==> src/rtl/xlr8_crc16.sv <==
// xlr8_crc16 -- IO-mapped CRC-16 engine (MSB-first, non-reflected, no output XOR).
// Default build shifts one data bit per clock (8-cycle busy window per byte).
// Define XLR8_CRC16_FAST_EN to fold the whole byte into the accepting edge;
// the register map is the same in both builds.
module xlr8_crc16 #(
  parameter logic [5:0] CTRL_ADDR = 6'h20,
  parameter logic [5:0] DATA_ADDR = 6'h21,
  parameter logic [5:0] CRCL_ADDR = 6'h22,
  parameter logic [5:0] CRCH_ADDR = 6'h23
) (
  input  logic       clk,
  input  logic       rst,
  input  logic [5:0] adr,
  input  logic       iore,
  input  logic       iowe,
  input  logic [7:0] dbus_in,
  output logic [7:0] dbus_out,
  output logic       io_out_en
);

  typedef enum logic {IDLE, SHIFT} state_t;

  state_t      state_reg, state_next;
  logic [15:0] crc_reg, crc_next;
  logic [7:0]  data_reg, data_next;
  logic [2:0]  cnt_reg, cnt_next;
  logic        poly_sel_reg, poly_sel_next;
  logic        ovr_reg, ovr_next;

  logic        busy;
  logic [15:0] poly;
  logic        hit_ctrl, hit_data, hit_crcl, hit_crch, hit;
  logic        wr_ctrl, wr_data, wr_crcl, wr_crch;

  // One LFSR step: feedback is the outgoing crc MSB xor the incoming data bit.
  function automatic logic [15:0] crc_step(input logic [15:0] c, input logic d,
                                           input logic [15:0] p);
    crc_step = {c[14:0], 1'b0} ^ ((c[15] ^ d) ? p : 16'h0000);
  endfunction

  // Whole byte, MSB first (only used by the single-cycle build).
  function automatic logic [15:0] crc_byte(input logic [15:0] seed, input logic [7:0] d,
                                           input logic [15:0] p);
    logic [15:0] c;
    c = seed;
    for (int i = 7; i >= 0; i--) c = crc_step(c, d[i], p);
    crc_byte = c;
  endfunction

  assign busy = (state_reg == SHIFT);
  assign poly = poly_sel_reg ? 16'h8005 : 16'h1021;

  assign hit_ctrl = (adr == CTRL_ADDR);
  assign hit_data = (adr == DATA_ADDR);
  assign hit_crcl = (adr == CRCL_ADDR);
  assign hit_crch = (adr == CRCH_ADDR);
  assign hit      = hit_ctrl | hit_data | hit_crcl | hit_crch;

  assign wr_ctrl = iowe & hit_ctrl;
  assign wr_data = iowe & hit_data;
  assign wr_crcl = iowe & hit_crcl;
  assign wr_crch = iowe & hit_crch;

  // State register; reset wins over any bus write in the same cycle.
  always_ff @(posedge clk) begin
    if (rst) begin
      state_reg    <= IDLE;
      crc_reg      <= 16'hFFFF;
      data_reg     <= 8'h00;
      cnt_reg      <= 3'd0;
      poly_sel_reg <= 1'b0;
      ovr_reg      <= 1'b0;
    end else begin
      state_reg    <= state_next;
      crc_reg      <= crc_next;
      data_reg     <= data_next;
      cnt_reg      <= cnt_next;
      poly_sel_reg <= poly_sel_next;
      ovr_reg      <= ovr_next;
    end
  end

  // Next-state: bit-serial shifting, then bus writes layered on top (init aborts a shift).
  always_comb begin
    state_next    = state_reg;
    crc_next      = crc_reg;
    data_next     = data_reg;
    cnt_next      = cnt_reg;
    poly_sel_next = poly_sel_reg;
    ovr_next      = ovr_reg;

    if (state_reg == SHIFT) begin
      crc_next  = crc_step(crc_reg, data_reg[7], poly);
      data_next = {data_reg[6:0], 1'b0};
      cnt_next  = cnt_reg + 3'd1;
      if (cnt_reg == 3'd7) state_next = IDLE;
    end

    if (wr_ctrl) begin
      if (dbus_in[6]) ovr_next = 1'b0;
      // poly_sel is frozen mid-byte unless the same write also aborts the byte.
      if (!busy || dbus_in[7]) poly_sel_next = dbus_in[0];
      if (dbus_in[7]) begin
        crc_next   = 16'hFFFF;
        state_next = IDLE;
        cnt_next   = 3'd0;
      end
    end

    if (wr_data) begin
      if (busy) begin
        ovr_next = 1'b1;
      end else begin
`ifdef XLR8_CRC16_FAST_EN
        crc_next = crc_byte(crc_reg, dbus_in, poly);
`else
        state_next = SHIFT;
        data_next  = dbus_in;
        cnt_next   = 3'd0;
`endif
      end
    end

    if (wr_crcl) begin
      if (busy) ovr_next = 1'b1;
      else      crc_next[7:0] = dbus_in;
    end

    if (wr_crch) begin
      if (busy) ovr_next = 1'b1;
      else      crc_next[15:8] = dbus_in;
    end
  end

  assign io_out_en = iore & hit;

  // Read mux: zero unless a read hits one of our registers; DATA reads back as zero.
  always_comb begin
    dbus_out = 8'h00;
    if (io_out_en) begin
      if (hit_ctrl)      dbus_out = {busy, ovr_reg, 5'b00000, poly_sel_reg};
      else if (hit_crcl) dbus_out = crc_reg[7:0];
      else if (hit_crch) dbus_out = crc_reg[15:8];
    end
  end

endmodule
==> config.mk <==
export PLATFORM = asap7
export DESIGN_NAME = xlr8_crc16
export DESIGN_NICKNAME = d
export VERILOG_FILES = /design/src/rtl/xlr8_crc16.sv
export SDC_FILE = /design/constraint.sdc
export NUM_CORES = 1
export LEC_CHECK = 0
export BUFFER_PORTS_ARGS = -buffer_cell BUFx2_ASAP7_75t_R
export CAP_MARGIN = 20
export CELL_PAD_IN_SITES_DETAIL_PLACEMENT = 1
export CELL_PAD_IN_SITES_GLOBAL_PLACEMENT = 2
export CORE_MARGIN = 1
export CORE_UTILIZATION = 38
export CORNER = TC
export CTS_CLUSTER_SIZE = 25
export DETAILED_ROUTE_END_ITERATION = 6
export PLACE_DENSITY = 0.93
export SLEW_MARGIN = 25
export SYNTH_ARGS = -nofsm -noshare
export SYNTH_HDL_FRONTEND = slang
export SYNTH_SLANG_ARGS = --single-unit
==> constraint.sdc <==
# times in ps, capacitances in fF
create_clock -name clk -period 250 [get_ports clk]
set_input_delay 50 -clock clk [delete_from_list [all_inputs] [get_ports clk]]
set_output_delay 50 -clock clk [all_outputs]
set_load 1 [all_outputs]
# [Word level (Yosys, flattened, before mapping)]
# Cells that the tools add are included.
# Widths: inputs -> output; s select.
[word_totals] regBits=30 latch_bits=0 mem_bits_rw=0 romBits=0 output_inout_bits=9 word_cells=60 memories=0
[op_classes] add_sub_neg=1 multipliers=0 div_mod_pow=0 n_lt_le_gt_ge=0 n_eq_ne=5 shifts=0 muxes=35 bitwise_logic=10 reduce_logical=3
[op_table] cell="$mux 8" count=11
[op_table] cell="$mux 16" count=5
[op_table] cell="$eq 6x6->1 const B" count=4
[op_table] cell="$xor 16x16->16" count=1
[op_table] cell="$mux 3" count=5
[op_table] cell="$mux 1" count=14
[op_table] cell="$and 1x1->1" count=5
[op_table] cell="$add 3x1->3 const B" count=1
[op_table] cell="$eq 3x3->1 const B" count=1
[op_table] cell="$or 1x1->1" count=3
[op_table] cell="$reduce_and 2->1" count=1
[op_table] cell="$logic_not 1->1" count=1
[op_table] cell="$logic_or 1x1->1" count=1
[op_table] cell="$xor 1x1->1" count=1

# [Longest topological paths before layout]
[depth] ltp_word=9 depth_mapped=6

# [Least setup slack after synthesis]
# OpenSTA, ideal clock, no wires.
[synth_timing] path_type="input to output" from="input port adr[0]" to="output port dbus_out[1]" t_arrival_ps=198.7 slack_ps=1.3 cell_stages=5 path_buffers=1 cell_sequence="BUFx3 INVx1 AND5x1 AO32x1 AND2x2"
[synth_between] elab_chain_cells=6
[synth_lines] element="from (decl)" line_no="13" text="input logic [5:0] adr,"
[synth_lines] element="$eq 6x6->1 (on tied branches)" line_no="53, 54"
[synth_lines] element="$or 1x1->1 (3 in series)" line_no="57" text="assign hit = hit_ctrl | hit_data | hit_crcl | hit_crch;"
[synth_lines] element="$and 1x1->1" line_no="135" text="assign io_out_en = iore & hit;"
[synth_lines] element="$mux 8 (*)" line_no="140" text="if (io_out_en) begin"
[synth_lines] element="to (decl)" line_no="17" text="output logic [7:0] dbus_out,"
# Mark *: on every way between the ends. The rest lies on a longest branch, timed or not.

# [Worst setup path in the final report]
[layout_timing] from="register crc_reg[8]" to="output port dbus_out[0]"
[layout_between] elab_chain_cells=4
[layout_lines] element="from (decl)" line_no="24" text="logic [15:0] crc_reg, crc_next;"
[layout_lines] element="from (signal assigned)" line_no="75" text="crc_reg <= crc_next;"
[layout_lines] element="$mux 8" line_no="143" text="else if (hit_crch) dbus_out = crc_reg[15:8];"
[layout_lines] element="$mux 8" line_no="142" text="else if (hit_crcl) dbus_out = crc_reg[7:0];"
[layout_lines] element="$mux 8" line_no="141" text="if (hit_ctrl) dbus_out = {busy, ovr_reg, 5'b00000, poly_sel_reg};"
[layout_lines] element="$mux 8" line_no="140"
# Every way passes these cells.

==> reports/results.env <==
POSTPLACECELLAREA_UM2=36.1
SYNTHCELLS=262
CRITICAL_PATH_REQUIRED_PS=200
M4ROUTEDLENGTH_UM=57
FIN_CRIT_SH_PCT=110
TRITONCTS.NUM_BUFFERS=5
FAILING_CHECKS='setup timing'
R2R_WORST_PATH_DEPTH=5
PATH_CELLS='NAND2x1 > OA211x2 > AO21x1 > AND2x2 > BUFx3'
CLOCK.FMAX_MHz=3640
FINALWORSTSETUPSLACK_PS=-24.6
SYNTH_FP_NETS=280
CRITICAL_PATH_DEPTH_IN_CELLS=5
WORST_SETUP_PATH_ENDPOINT='dbus_out[0]'
FINAL_NET_COUNT=332
PLACEMENT.IO_BUFFERS=26
FINALWEIGHTEDCONGESTION=0.566
GRT_PASS1_VIAS=2528
FINAL.MIN_CLOCK_PERIOD_PS=275
COUNT_OF_NETS_LEFT_WITH_ANTENNA_VIOLATIONS_AFTER_DETAIL_ROUTING=0
START_KIND='flip-flop'
RSZ_0062_RAISED_AFTER_GLOBAL_ROUTING='yes'
GRT_START_MAX_NET_PINS=30
LARGEST_REGISTER_FFS=16
CLKTRANSATPATHREGS_PS=33
FILLERINSTANCES=572
STD_CELL_ROWS=33
PLACE.DETAILED.INSTANCES=365
CTS_TREE='done'
WORST-SLEW-PIN-TRANSITION_PS=62.5
CLK_ROOT_BUFFER_CELL='BUFx2'
SYN_TO_FINAL_GROWTH_PCT=23.3
YOSYS_MOST_USED_DFF='DFFHQNx1'
SYNTH.CELL_AREA_UM2=30.9
YS_SEQ_AREA_SHARE_PCT=28.4
FINISH.UTILIZATION_PCT=47.6
TOTAL_POWER_mW=0.280
HOLD_PATH.CLASS='input pin to flip-flop'
DESIGN.PORTCOUNT=27
CHIPHEIGHT_UM=11.0
TIMING.MAX_CAP.VIOLATIONS=0
CRITICALPATHCATEGORY='flip-flop to primary output'
TIMING.FINAL.HOLD_VIOLATIONS=0
POST_SYNTH_NUM_CELL_TYPES=30
FIRST_PASS_GRT_WIRE_LENGTH_MM=1.27
CLOCK_TREE.HTREE_LEVEL_COUNT=2
SYNTH_AREA_PER_CELL_UM2=0.118
WORST-PATH-BUF-INV=1
IR_WORST_VDD_mV=2.35
STATUS='finished, violations left'
SLEW_VIOL_FINAL=0
CLOCK-SINKS=30
FLOORPLAN.INITIALDENSITY_PCT=38.6
SETUP-VIOLATIONS-FINAL=3
CRITPATHMAXSTAGEDELAY_PS=65
PLACE.DETAILED.HPWL_UM=584
M2_LENGTH_UM=322
GRTUSAGETOTAL_PCT=8.10
FINAL_CELLS=381
WORST_PATH_MAX_DELAY_CELL='DFFHQNx1'
N_ANTENNA_CELL=0
POST-ROUTE-CELL-AREA_UM2=38.1
CLK_LATENCY_PS=52
DRT_FIRST_ITER_VIOLATIONS=31
DIE_W_UM=11.0
DETAIL_ROUTE.DRC_VIOLATIONS=0
WORST_EP_ARRIVAL_TIME_PS=225
DRT-PASS1-ITER-COUNT=4
DR_TOTAL_VIAS=2701
PATH_DELAY_FAMILY='flip-flops'
TIMING.CRITICAL_PATH.FANOUT_MAX=3
ROUTE.FINAL.WIRE_LENGTH_UM=788
MAX-CLOCK-PATH-BUFFERS=2
AVGVIACOUNTPERCELL=7.09
POWER_DENSITY_nW_PER_UM2=7350
ENDPOINT_KIND='primary output'
CRITPATHLAUNCH='crc_reg[8]$_SDFF_PP1_'
ROUTE.DETAILED.WL_PER_INST_UM=2.07
R2R_SLACK_PS=11
P_LEAK_nW=38.7
POST_ROUTE_CELLS_DRIVE_ABOVE_1_SHARE_PCT=45.7
SYNTH-WARNING-COUNT=1
YS_SEQ_ELEMENTS=30
SYNTH-ASYNC-RESET-RATIO_PCT=0
AMOUNT_OF_WIRE_ON_M3_AFTER_DETAILED_ROUTING_UM=389
SKEW_PS=4.50
FP.COREAREA_UM2=79.9
SLEW_HEADROOM_PCT=80.5
CRITICAL_PATH.REG2REG.ENDPOINT='cnt_reg[2]$_SDFF_PP0_'
OVERALL_OVERFLOW_REMAINING_AFTER_GLOBAL_ROUTE=0
WORSTREG2REGSTART='busy$_SDFF_PP0_'
FP.DIEAREA_UM2=121
==> what timing repair did <==
| item | 4_1_cts | 5_1_grt |
|---|---|---|
| pin swaps | 2 | 3 |
| hold buffers | 0 | 0 |
| setup buffers | 6 | 2 |
| resized for setup | 13 | 7 |
| cloned | 0 | 0 |
| endpoints found under the setup margin | 8 | 8 |
==> synthesized netlist by cell type (all sizes together), types with 2 or more instances <==
| master | n | area [um2] |
|---|---|---|
| NOR2 | 7 | 0.612 |
| AND5 | 4 | 0.467 |
| OAI21 | 8 | 0.933 |
| AND2 | 16 | 1.40 |
| AOI21 | 9 | 1.05 |
| OR4 | 16 | 1.65 |
| AO31 | 3 | 0.700 |
| BUF | 20 | 1.72 |
| AO21 | 18 | 1.57 |
| INV | 25 | 1.09 |
| DFFHQN | 30 | 8.75 |
| OA211 | 21 | 2.45 |
| OR2 | 6 | 0.612 |
| OA21 | 13 | 1.33 |
| OR5 | 5 | 0.583 |
| AO32 | 3 | 0.350 |
| AND4 | 2 | 0.204 |
| OR3 | 19 | 1.66 |
| XOR2 | 2 | 0.321 |
| AND3 | 12 | 1.05 |
| NAND2 | 18 | 1.57 |
==> metal layers <==
layer  track usage, %  vias to the layer above  share of wire, %
M7                  0                        -                 0
M1                  -                     1052                 -
M2               19.0                     1488                41
M4               2.25                       24               7.2
M5               1.55                        0               2.3
M6                  0                        0                 0
M3               16.3                      137                49
==> cell families after synthesis <==
| logic type | share of synthesized area, % |
|---|---|
| xor gates and xnor gates | 1.56 |
| and+or+nand+nor | 32.8 |
| buffers and inverters | 9.12 |
| AOI/OAI and AO/OA | 28.1 |
| DFF | 28.4 |
==> report_power, final <==
group	total [mW]	internal [mW]	switching [mW]
logic	0.0523	0.0256	0.0267
clock network	0.0829	0.0297	0.0532
registers	0.144	0.143	0.00109
total	0.280	0.199	0.0809
==> tightest hold or removal path: stages <==
cell and delay, ps:
BUFx2 18, AO21x1 21, AO21x1 17
==> layout make-up <==
type                       count  area (um2)  area share, %
clock buffer                   7       0.510           1.34
clock inverter                 1      0.0729          0.192
inverter                      25        1.14           2.99
multi-input combinational    187        19.7           51.8
sequential                    30        8.76           23.0
tap                           66        1.92           5.06
timing repair buffer          65        5.95           15.6
==> metrics by stage <==
step / hold WS, ps / setup TNS [ps] / setup slack, ps
finish: 36.3 / -45.6 / -24.6
global route: 33.8 / -75.1 / -32.4
CTS: 36.5 / -51.1 / -28.3
detailed placement: 77.4 / -308 / -14.6
global placement: 75.6 / -282 / -12.9
floorplan: 72.6 / 0 / 1.30
==> layout by cell type, fill, tap and decap left out <==
cell	instances
NAND2x1	18
DFFHQNx1	29
AO31x2	3
OA21x2	13
OR5x1	5
INVx3	1
OAI21x1	8
OR4x1	15
OA211x2	21
AOI21x1	9
BUFx6f	9
INVx1	22
OR2x2	5
NOR2x2	1
AND3x4	1
OR2x6	1
AND2x4	1
AND3x1	11
DFFHQNx2	1
AND4x1	2
AO21x1	18
OR4x2	1
AND5x1	3
XNOR2x2	1
NOR2x1	6
BUFx3	38
XOR2x2	2
AND2x2	15
AO221x1	1
NOR3x1	1
OR3x1	19
NAND3x1	1
INVx2	3
AO32x1	3
OA33x2	1
AND5x2	1
BUFx2	25
==> worst min-delay path by stage <==
stage | from | to | slack (ps) | depth (start not counted)
2_1_floorplan | ovr_reg$_SDFF_PP0_ | ovr_reg$_SDFF_PP0_ | 73 | 2
3_3_place_gp | data_reg[0]$_SDFF_PP0_ | data_reg[0]$_SDFF_PP0_ | 76 | 2
4_1_cts | dbus_in[1] | crc_reg[9]$_SDFF_PP1_ | 37 | 3
3_5_place_dp | ovr_reg$_SDFF_PP0_ | ovr_reg$_SDFF_PP0_ | 77 | 2
6_report | dbus_in[1] | crc_reg[9]$_SDFF_PP1_ | 36 | 3
5_1_grt | dbus_in[1] | crc_reg[9]$_SDFF_PP1_ | 34 | 3
No activity file was read; power rests on OpenSTA's default activity.
